File: config.mk
export PLATFORM = ihp-sg13g2
export DESIGN_NAME = wb_port_arbiter
export DESIGN_NICKNAME = d
export VERILOG_FILES = /design/src/rtl/wb_port_arbiter_pkg.sv /design/src/rtl/wb_result_fifo.sv /design/src/rtl/wb_port_arbiter.sv
export SDC_FILE = /design/constraint.sdc
export NUM_CORES = 1
export LEC_CHECK = 0
export BUFFER_PORTS_ARGS = -buffer_cell sg13g2_buf_2
export CORE_MARGIN = 25
export CORE_UTILIZATION = 57
export CTS_CLUSTER_DIAMETER = 30
export CTS_CLUSTER_SIZE = 5
export DETAILED_ROUTE_END_ITERATION = 10
export PLACE_DENSITY = 0.83
export RECOVER_POWER = 50
export SYNTH_ARGS = -nofsm -noshare
export SYNTH_HDL_FRONTEND = slang
export SYNTH_SLANG_ARGS = --single-unit
File: constraint.sdc
create_clock -name clk -period 2 [get_ports clk]
set_input_delay 0.4 -clock clk [delete_from_list [all_inputs] [get_ports clk]]
set_output_delay 0.4 -clock clk [all_outputs]
set_load 0.05 [all_outputs]
File: src/rtl/wb_port_arbiter_pkg.sv
// Shared constants and types for the write-back port arbiter and its MDU result buffer.
package wb_port_arbiter_pkg;

   localparam int XLEN_DEF       = 64;
   localparam int REG_ADDR_W     = 5;
   localparam int DEPTH_DEF      = 2;
   localparam int STARVE_MAX_DEF = 4;

   typedef enum logic [1:0] {
      GNT_NONE = 2'd0,
      GNT_PIPE = 2'd1,
      GNT_MDU  = 2'd2
   } grant_e;

   typedef enum logic {
      ARB_RUN   = 1'b0,
      ARB_STALL = 1'b1
   } arb_state_e;

   // x0 is hardwired to zero, so any write aimed at it is discarded.
   function automatic logic is_x0(input logic [REG_ADDR_W-1:0] rd);
      return (rd == {REG_ADDR_W{1'b0}});
   endfunction

endpackage

File: src/rtl/wb_result_fifo.sv
// Circular buffer of MDU results. Each entry carries a live bit that a write-after-write
// kill port can clear by destination register; dead entries still occupy a slot until popped.
module wb_result_fifo
   import wb_port_arbiter_pkg::*;
#(
   parameter int XLEN  = XLEN_DEF,
   parameter int DEPTH = DEPTH_DEF
) (
   input  logic                    clk,
   input  logic                    reset,
   input  logic                    push,
   input  logic [REG_ADDR_W-1:0]   push_rd,
   input  logic [XLEN-1:0]         push_data,
   input  logic                    pop,
   input  logic                    kill,
   input  logic [REG_ADDR_W-1:0]   kill_rd,
   output logic                    head_valid,
   output logic                    head_live,
   output logic [REG_ADDR_W-1:0]   head_rd,
   output logic [XLEN-1:0]         head_data,
   output logic                    full,
   output logic                    empty_next,
   output logic [$clog2(DEPTH):0]  live_count
);

   localparam int PTR_W = $clog2(DEPTH);
   localparam logic [PTR_W-1:0] PTR_ONE  = {{(PTR_W-1){1'b0}}, 1'b1};
   localparam logic [PTR_W:0]   OCC_ONE  = {{PTR_W{1'b0}}, 1'b1};
   localparam logic [PTR_W:0]   OCC_FULL = (PTR_W+1)'(DEPTH);

   logic [PTR_W-1:0]      wr_ptr_r;
   logic [PTR_W-1:0]      rd_ptr_r;
   logic [PTR_W:0]        occ_r;
   logic [PTR_W:0]        occ_next_s;
   logic [DEPTH-1:0]      valid_r;
   logic [DEPTH-1:0]      live_r;
   logic [REG_ADDR_W-1:0] rd_mem_r   [DEPTH];
   logic [XLEN-1:0]       data_mem_r [DEPTH];

   assign head_valid = (occ_r != {(PTR_W+1){1'b0}});
   assign head_live  = live_r[rd_ptr_r];
   assign head_rd    = rd_mem_r[rd_ptr_r];
   assign head_data  = data_mem_r[rd_ptr_r];
   assign full       = (occ_r == OCC_FULL);
   assign empty_next = (occ_next_s == {(PTR_W+1){1'b0}});

   // Occupancy after this cycle's push/pop; a simultaneous push and pop leaves it unchanged.
   always_comb begin
      occ_next_s = occ_r;
      if (push && !pop) begin
         occ_next_s = occ_r + OCC_ONE;
      end else if (!push && pop) begin
         occ_next_s = occ_r - OCC_ONE;
      end else begin
         occ_next_s = occ_r;
      end
   end

   // Population count of live entries.
   always_comb begin
      live_count = {(PTR_W+1){1'b0}};
      for (int i = 0; i < DEPTH; i++) begin
         live_count = live_count + {{PTR_W{1'b0}}, live_r[i]};
      end
   end

   // Entry storage, pointers and per-entry live/valid state.
   always_ff @(posedge clk) begin
      if (!reset) begin
         wr_ptr_r <= {PTR_W{1'b0}};
         rd_ptr_r <= {PTR_W{1'b0}};
         occ_r    <= {(PTR_W+1){1'b0}};
         valid_r  <= {DEPTH{1'b0}};
         live_r   <= {DEPTH{1'b0}};
         for (int i = 0; i < DEPTH; i++) begin
            rd_mem_r[i]   <= {REG_ADDR_W{1'b0}};
            data_mem_r[i] <= {XLEN{1'b0}};
         end
      end else begin
         for (int i = 0; i < DEPTH; i++) begin
            if (kill && valid_r[i] && (rd_mem_r[i] == kill_rd)) begin
               live_r[i] <= 1'b0;
            end else begin
               live_r[i] <= live_r[i];
            end
         end
         // Pop and push touch different slots whenever both fire, so later writes win safely.
         if (pop) begin
            valid_r[rd_ptr_r] <= 1'b0;
            live_r[rd_ptr_r]  <= 1'b0;
            rd_ptr_r          <= rd_ptr_r + PTR_ONE;
         end else begin
            rd_ptr_r <= rd_ptr_r;
         end
         if (push) begin
            valid_r[wr_ptr_r]    <= 1'b1;
            live_r[wr_ptr_r]     <= 1'b1;
            rd_mem_r[wr_ptr_r]   <= push_rd;
            data_mem_r[wr_ptr_r] <= push_data;
            wr_ptr_r             <= wr_ptr_r + PTR_ONE;
         end else begin
            wr_ptr_r <= wr_ptr_r;
         end
         occ_r <= occ_next_s;
      end
   end

endmodule

File: src/rtl/wb_port_arbiter.sv
// Arbitrates the register-file write port between the WB stage and buffered MDU results,
// with pipeline priority, WAW kill of stale MDU results and a starvation-driven stall.
module wb_port_arbiter
   import wb_port_arbiter_pkg::*;
#(
   parameter int XLEN       = XLEN_DEF,
   parameter int DEPTH      = DEPTH_DEF,
   parameter int STARVE_MAX = STARVE_MAX_DEF
) (
   input  logic                    clk,
   input  logic                    reset,
   input  logic                    pipe_we_i,
   input  logic [REG_ADDR_W-1:0]   pipe_rd_i,
   input  logic [XLEN-1:0]         pipe_data_i,
   input  logic                    mdu_valid_i,
   output logic                    mdu_ready_o,
   input  logic [REG_ADDR_W-1:0]   mdu_rd_i,
   input  logic [XLEN-1:0]         mdu_data_i,
   output logic                    rf_we_o,
   output logic [REG_ADDR_W-1:0]   rf_rd_o,
   output logic [XLEN-1:0]         rf_data_o,
   output logic                    stall_o,
   output logic [$clog2(DEPTH):0]  pending_o
);

   localparam int CNT_W = $clog2(STARVE_MAX + 1);
   localparam logic [CNT_W-1:0] CNT_MAX = CNT_W'(STARVE_MAX);
   localparam logic [CNT_W-1:0] CNT_ONE = {{(CNT_W-1){1'b0}}, 1'b1};

   arb_state_e            state_r;
   logic [CNT_W-1:0]      starve_cnt_r;
   logic [CNT_W-1:0]      cnt_inc_s;
   grant_e                grant_s;
   logic                  pipe_req_s;
   logic                  push_hs_s;
   logic                  store_s;
   logic                  pop_s;
   logic                  head_valid_s;
   logic                  head_live_s;
   logic [REG_ADDR_W-1:0] head_rd_s;
   logic [XLEN-1:0]       head_data_s;
   logic                  full_s;
   logic                  empty_next_s;

   assign pipe_req_s  = pipe_we_i && !is_x0(pipe_rd_i);
   assign mdu_ready_o = reset && !full_s;
   assign push_hs_s   = mdu_valid_i && mdu_ready_o;
   // A result racing a granted pipe write to the same register is already stale.
   assign store_s     = push_hs_s && !is_x0(mdu_rd_i)
                        && !((grant_s == GNT_PIPE) && (mdu_rd_i == pipe_rd_i));
   assign pop_s       = head_valid_s && ((grant_s == GNT_MDU) || !head_live_s);
   assign stall_o     = (state_r == ARB_STALL);

   wb_result_fifo #(
      .XLEN  (XLEN),
      .DEPTH (DEPTH)
   ) u_fifo (
      .clk        (clk),
      .reset      (reset),
      .push       (store_s),
      .push_rd    (mdu_rd_i),
      .push_data  (mdu_data_i),
      .pop        (pop_s),
      .kill       (grant_s == GNT_PIPE),
      .kill_rd    (pipe_rd_i),
      .head_valid (head_valid_s),
      .head_live  (head_live_s),
      .head_rd    (head_rd_s),
      .head_data  (head_data_s),
      .full       (full_s),
      .empty_next (empty_next_s),
      .live_count (pending_o)
   );

   // Port grant: a stall cycle belongs to the buffer head, otherwise the pipeline wins.
   always_comb begin
      grant_s = GNT_NONE;
      if (state_r == ARB_STALL) begin
         if (head_live_s) begin
            grant_s = GNT_MDU;
         end else begin
            grant_s = GNT_NONE;
         end
      end else if (pipe_req_s) begin
         grant_s = GNT_PIPE;
      end else if (head_live_s) begin
         grant_s = GNT_MDU;
      end else begin
         grant_s = GNT_NONE;
      end
   end

   // Saturating increment of the starvation counter.
   always_comb begin
      if (starve_cnt_r == CNT_MAX) begin
         cnt_inc_s = CNT_MAX;
      end else begin
         cnt_inc_s = starve_cnt_r + CNT_ONE;
      end
   end

   // Stall FSM, starvation counter and the registered write port.
   always_ff @(posedge clk) begin
      if (!reset) begin
         state_r      <= ARB_RUN;
         starve_cnt_r <= {CNT_W{1'b0}};
         rf_we_o      <= 1'b0;
         rf_rd_o      <= {REG_ADDR_W{1'b0}};
         rf_data_o    <= {XLEN{1'b0}};
      end else begin
         rf_we_o <= (grant_s != GNT_NONE);
         case (grant_s)
            GNT_PIPE: begin
               rf_rd_o   <= pipe_rd_i;
               rf_data_o <= pipe_data_i;
            end
            GNT_MDU: begin
               rf_rd_o   <= head_rd_s;
               rf_data_o <= head_data_s;
            end
            default: begin
               rf_rd_o   <= rf_rd_o;
               rf_data_o <= rf_data_o;
            end
         endcase
         case (state_r)
            ARB_STALL: begin
               state_r      <= ARB_RUN;
               starve_cnt_r <= {CNT_W{1'b0}};
            end
            ARB_RUN: begin
               if ((grant_s == GNT_MDU) || empty_next_s) begin
                  state_r      <= ARB_RUN;
                  starve_cnt_r <= {CNT_W{1'b0}};
               end else if (head_live_s) begin
                  starve_cnt_r <= cnt_inc_s;
                  if (cnt_inc_s == CNT_MAX) begin
                     state_r <= ARB_STALL;
                  end else begin
                     state_r <= ARB_RUN;
                  end
               end else begin
                  state_r      <= ARB_RUN;
                  starve_cnt_r <= starve_cnt_r;
               end
            end
            default: begin
               state_r      <= ARB_RUN;
               starve_cnt_r <= {CNT_W{1'b0}};
            end
         endcase
      end
   end

endmodule

==> results.sh <==
export IMPL_fp_dieArea_mm2=0.0583
export IMPL_synth_distinct_cells=33
export IMPL_cp_required_ns=2.26
export IMPL_yosys_area_top_type="dfrbpq_1"
export IMPL_die_w_um=242
export IMPL_start_util_pct=57.9
export IMPL_cts_htree_levels=4
export IMPL_regArea_mm2=0.0108
export IMPL_grt_pass1_vias=9754
export IMPL_ys_seq_area_share_pct=51.8
export IMPL_rsz0062_at_grt="false"
export IMPL_grt_max_degree=17
export IMPL_num_vias=9474
export IMPL_cpPeakStageDelay_ns=0.24
export IMPL_drt_initial_drc_count=559
export IMPL_gp_congestion=0.545
export IMPL_rrSetupSlack_ns=0.31
export IMPL_synth_top_area_share_pct=51.8
export IMPL_portBuffers=215
export IMPL_grt_first_pass_wirelength_um=69900
export IMPL_worst_path_max_fanout=8
export IMPL_ys_top_cells_by_area="dfrbpq_1 (52%), mux2_1 (12%), a21oi_1 (9.4%)"
export IMPL_hp_class="primary input to flop"
export IMPL_worstPathArrival_ns=1.95
export IMPL_hp_start="pipe_data_i[34]"
export IMPL_layout_common_cells="dfrbpq_1 (221), tiehi (221), a21oi_1 (216), buf_1 (212), buf_2 (152)"
export IMPL_hold_viol=0
export IMPL_fmax_mhz=592
export IMPL_slew_headroom_pct=78.9
export IMPL_tightest_slew_ns=0.530
export IMPL_finalWirelength_um=45700
export IMPL_grt_overflow=0
export IMPL_critPathSlowestCell="buf_1"
export IMPL_rows=50
export IMPL_dr_pass1_iters=4
export IMPL_hold_path_end="rf_data_o[34]$_SDFFE_PN0P_"
export IMPL_hold_buffers=0
export IMPL_powerDensity_mw_per_mm2=561
export IMPL_finalSetupViolCount=0
export IMPL_period_needed_ns=1.69
export IMPL_yosysWarnings=1
export IMPL_drc=0
export IMPL_start_kind="flop"
export IMPL_fill_cells=1447
export IMPL_syn_instance_count=1171
export IMPL_antennaDiodeCount=0
export IMPL_hpwl_um=34300
export IMPL_core_mm2=0.0361
export IMPL_skew_ns=0.00497
export IMPL_power_leakage_nw=738
export IMPL_synth_avg_cell_area_um2=17.9
export IMPL_syn_area_mm2=0.0209
export IMPL_clock_sinks=221
export IMPL_areaGrowthSynthToFinish_pct=34.3
export IMPL_nWellTaps=0
export IMPL_rr_endpoint="u_fifo.data_mem_r[1][28]$_SDFFCE_PN0P_"
export IMPL_setup_tns_ns=0
export IMPL_min_path_cells=3
export IMPL_placed_area_mm2=0.0243
export IMPL_reg2regPathDepth=7
export IMPL_maxSlewViolCount=0
export IMPL_wl_per_cell_um=25.8
export IMPL_numCtsBuffers=80
export IMPL_antenna_found_initial=0
export IMPL_cts_setup_buffers=0
export IMPL_via_per_inst=5.35
export IMPL_clk_pin_slew_ns=0.02
export IMPL_instances_no_fill=1770
export IMPL_clk_path_buf_depth=3
export IMPL_clock_latency_ns=0.38
export IMPL_ioPinCount=216
export IMPL_cap_viol_max_count=0
export IMPL_synth_ff_type="dfrbpq_1"
export IMPL_track_usage_pct=10.3
export IMPL_synth_seq_cells=221
export IMPL_multi_input_comb_area_mm2=0.00871
export IMPL_cts_resized=0
export IMPL_fin_util_pct=77.8
export IMPL_final_cell_area_mm2=0.0281
export IMPL_placed_cells=1657
export IMPL_path_common_cell="buf_1"
export IMPL_num_nets_final=1881
export IMPL_path_class="flop to flop"
export IMPL_drtAntennaViolNets=0
export IMPL_violations="fanout limit"
export IMPL_rr_startpoint="stall_o$_SDFF_PP0_"
export IMPL_drive_gt1_share_pct=14.1
export IMPL_cp_end_kind="flop"
export IMPL_die_y_um=242
export IMPL_drv_fanout=1
export IMPL_period_share_pct=84.4
export IMPL_clockRootBuffer="buf_8"
export IMPL_ir_worst_vdd_v=0.0109
export IMPL_tritoncts="done"
export IMPL_path_cells="nand2b_1 -> nor4_1 -> a221oi_1 -> nand2_1 -> buf_1 -> buf_1 -> mux2_1"
export IMPL_status="finished with violations"
[metrics by stage]
stage	worst slack, ns	hold WS (ns)	power [W]
floorplan	0.415	0.278	0.00725
global placement	0.172	0.291	0.00756
detailed placement	0.114	0.296	0.00760
CTS	0.377	0.153	0.0158
global route	0.175	0.152	0.0162
finish	0.311	0.186	0.0158
[registers in the layout, indices dropped and copies added, names as in the netlist, named ones only]
register,cells
rf_we_o,1
u_fifo.valid_r,2
u_fifo.rd_ptr_r,1
starve_cnt_r,3
stall_o,1
rf_rd_o,5
u_fifo.live_r,2
u_fifo.data_mem_r,128
rf_data_o,64
u_fifo.occ_r,2
u_fifo.rd_mem_r,10
u_fifo.wr_ptr_r,1
[per-layer routing]
metal | global-route usage [%] | vias to the layer above | wire length (µm)
Metal5 | 0 | - | 2
Metal3 | 14.4 | 181 | 17800
Metal4 | 0.149 | 2 | 1150
Metal2 | 28.3 | 4256 | 26800
Metal1 | - | 5035 | -
[synthesized netlist by cell type, types with 3 or more instances]
cell type and instances:
inv_1 8, nor4_1 6, nor2b_1 70, o21ai_1 4
nand3_1 3, nand2b_1 6, buf_4 4, nand2_1 139
buf_1 75, xor2_1 13, dfrbpq_1 221, mux2_1 142
a22oi_1 5, xnor2_1 3, nor2_1 75, a221oi_1 3
buf_16 14, nor3_1 3, buf_2 3, a21oi_1 216
and2_1 142
[power by group]
group	internal [W]	switching, W	total [W]
Combinational	0.000445	0.000706	0.00115
Sequential	0.00632	0.0000902	0.00641
Clock	0.00615	0.00205	0.00820
Total	0.0129	0.00284	0.0158
[cell families after synthesis]
family,share of synthesized area [%]
simple gates,18.1
compound gates,10.1
xor+xnor,1.11
flops,51.8
other cells,0.0347
mux,12.3
buf+inv,6.48
[worst max-delay path by stage]
stage	startpoint	end	slack [ns]
after floorplan	pipe_rd_i[4]	u_fifo.data_mem_r[1][0]$_SDFFCE_PN0P_	0.42
after global placement	pipe_rd_i[4]	u_fifo.data_mem_r[0][40]$_SDFFCE_PN0P_	0.17
after detailed placement	pipe_rd_i[4]	u_fifo.data_mem_r[0][37]$_SDFFCE_PN0P_	0.11
after CTS	stall_o$_SDFF_PP0_	u_fifo.data_mem_r[0][6]$_SDFFCE_PN0P_	0.38
after global routing	pipe_rd_i[4]	u_fifo.data_mem_r[1][28]$_SDFFCE_PN0P_	0.17
final	stall_o$_SDFF_PP0_	u_fifo.data_mem_r[1][28]$_SDFFCE_PN0P_	0.31
[cell type report]
cell class | instances | area share [%]
clock inverters | 24 | 0.517
tie cells | 221 | 5.71
repair buffers | 364 | 10.4
multi-input cells | 843 | 31.0
clock buffers | 89 | 13.7
flip-flops and latches | 221 | 38.5
inverters | 8 | 0.155
[worst max-delay path, delay by kind of cell (launching register included)]
kind	cells	cell delay [ns]
flops	1	0.23
buf+inv	2	0.43
mux	1	0.22
compound gates	1	0.20
simple gates	3	0.49
No activity file was read; power rests on OpenSTA's default activity.
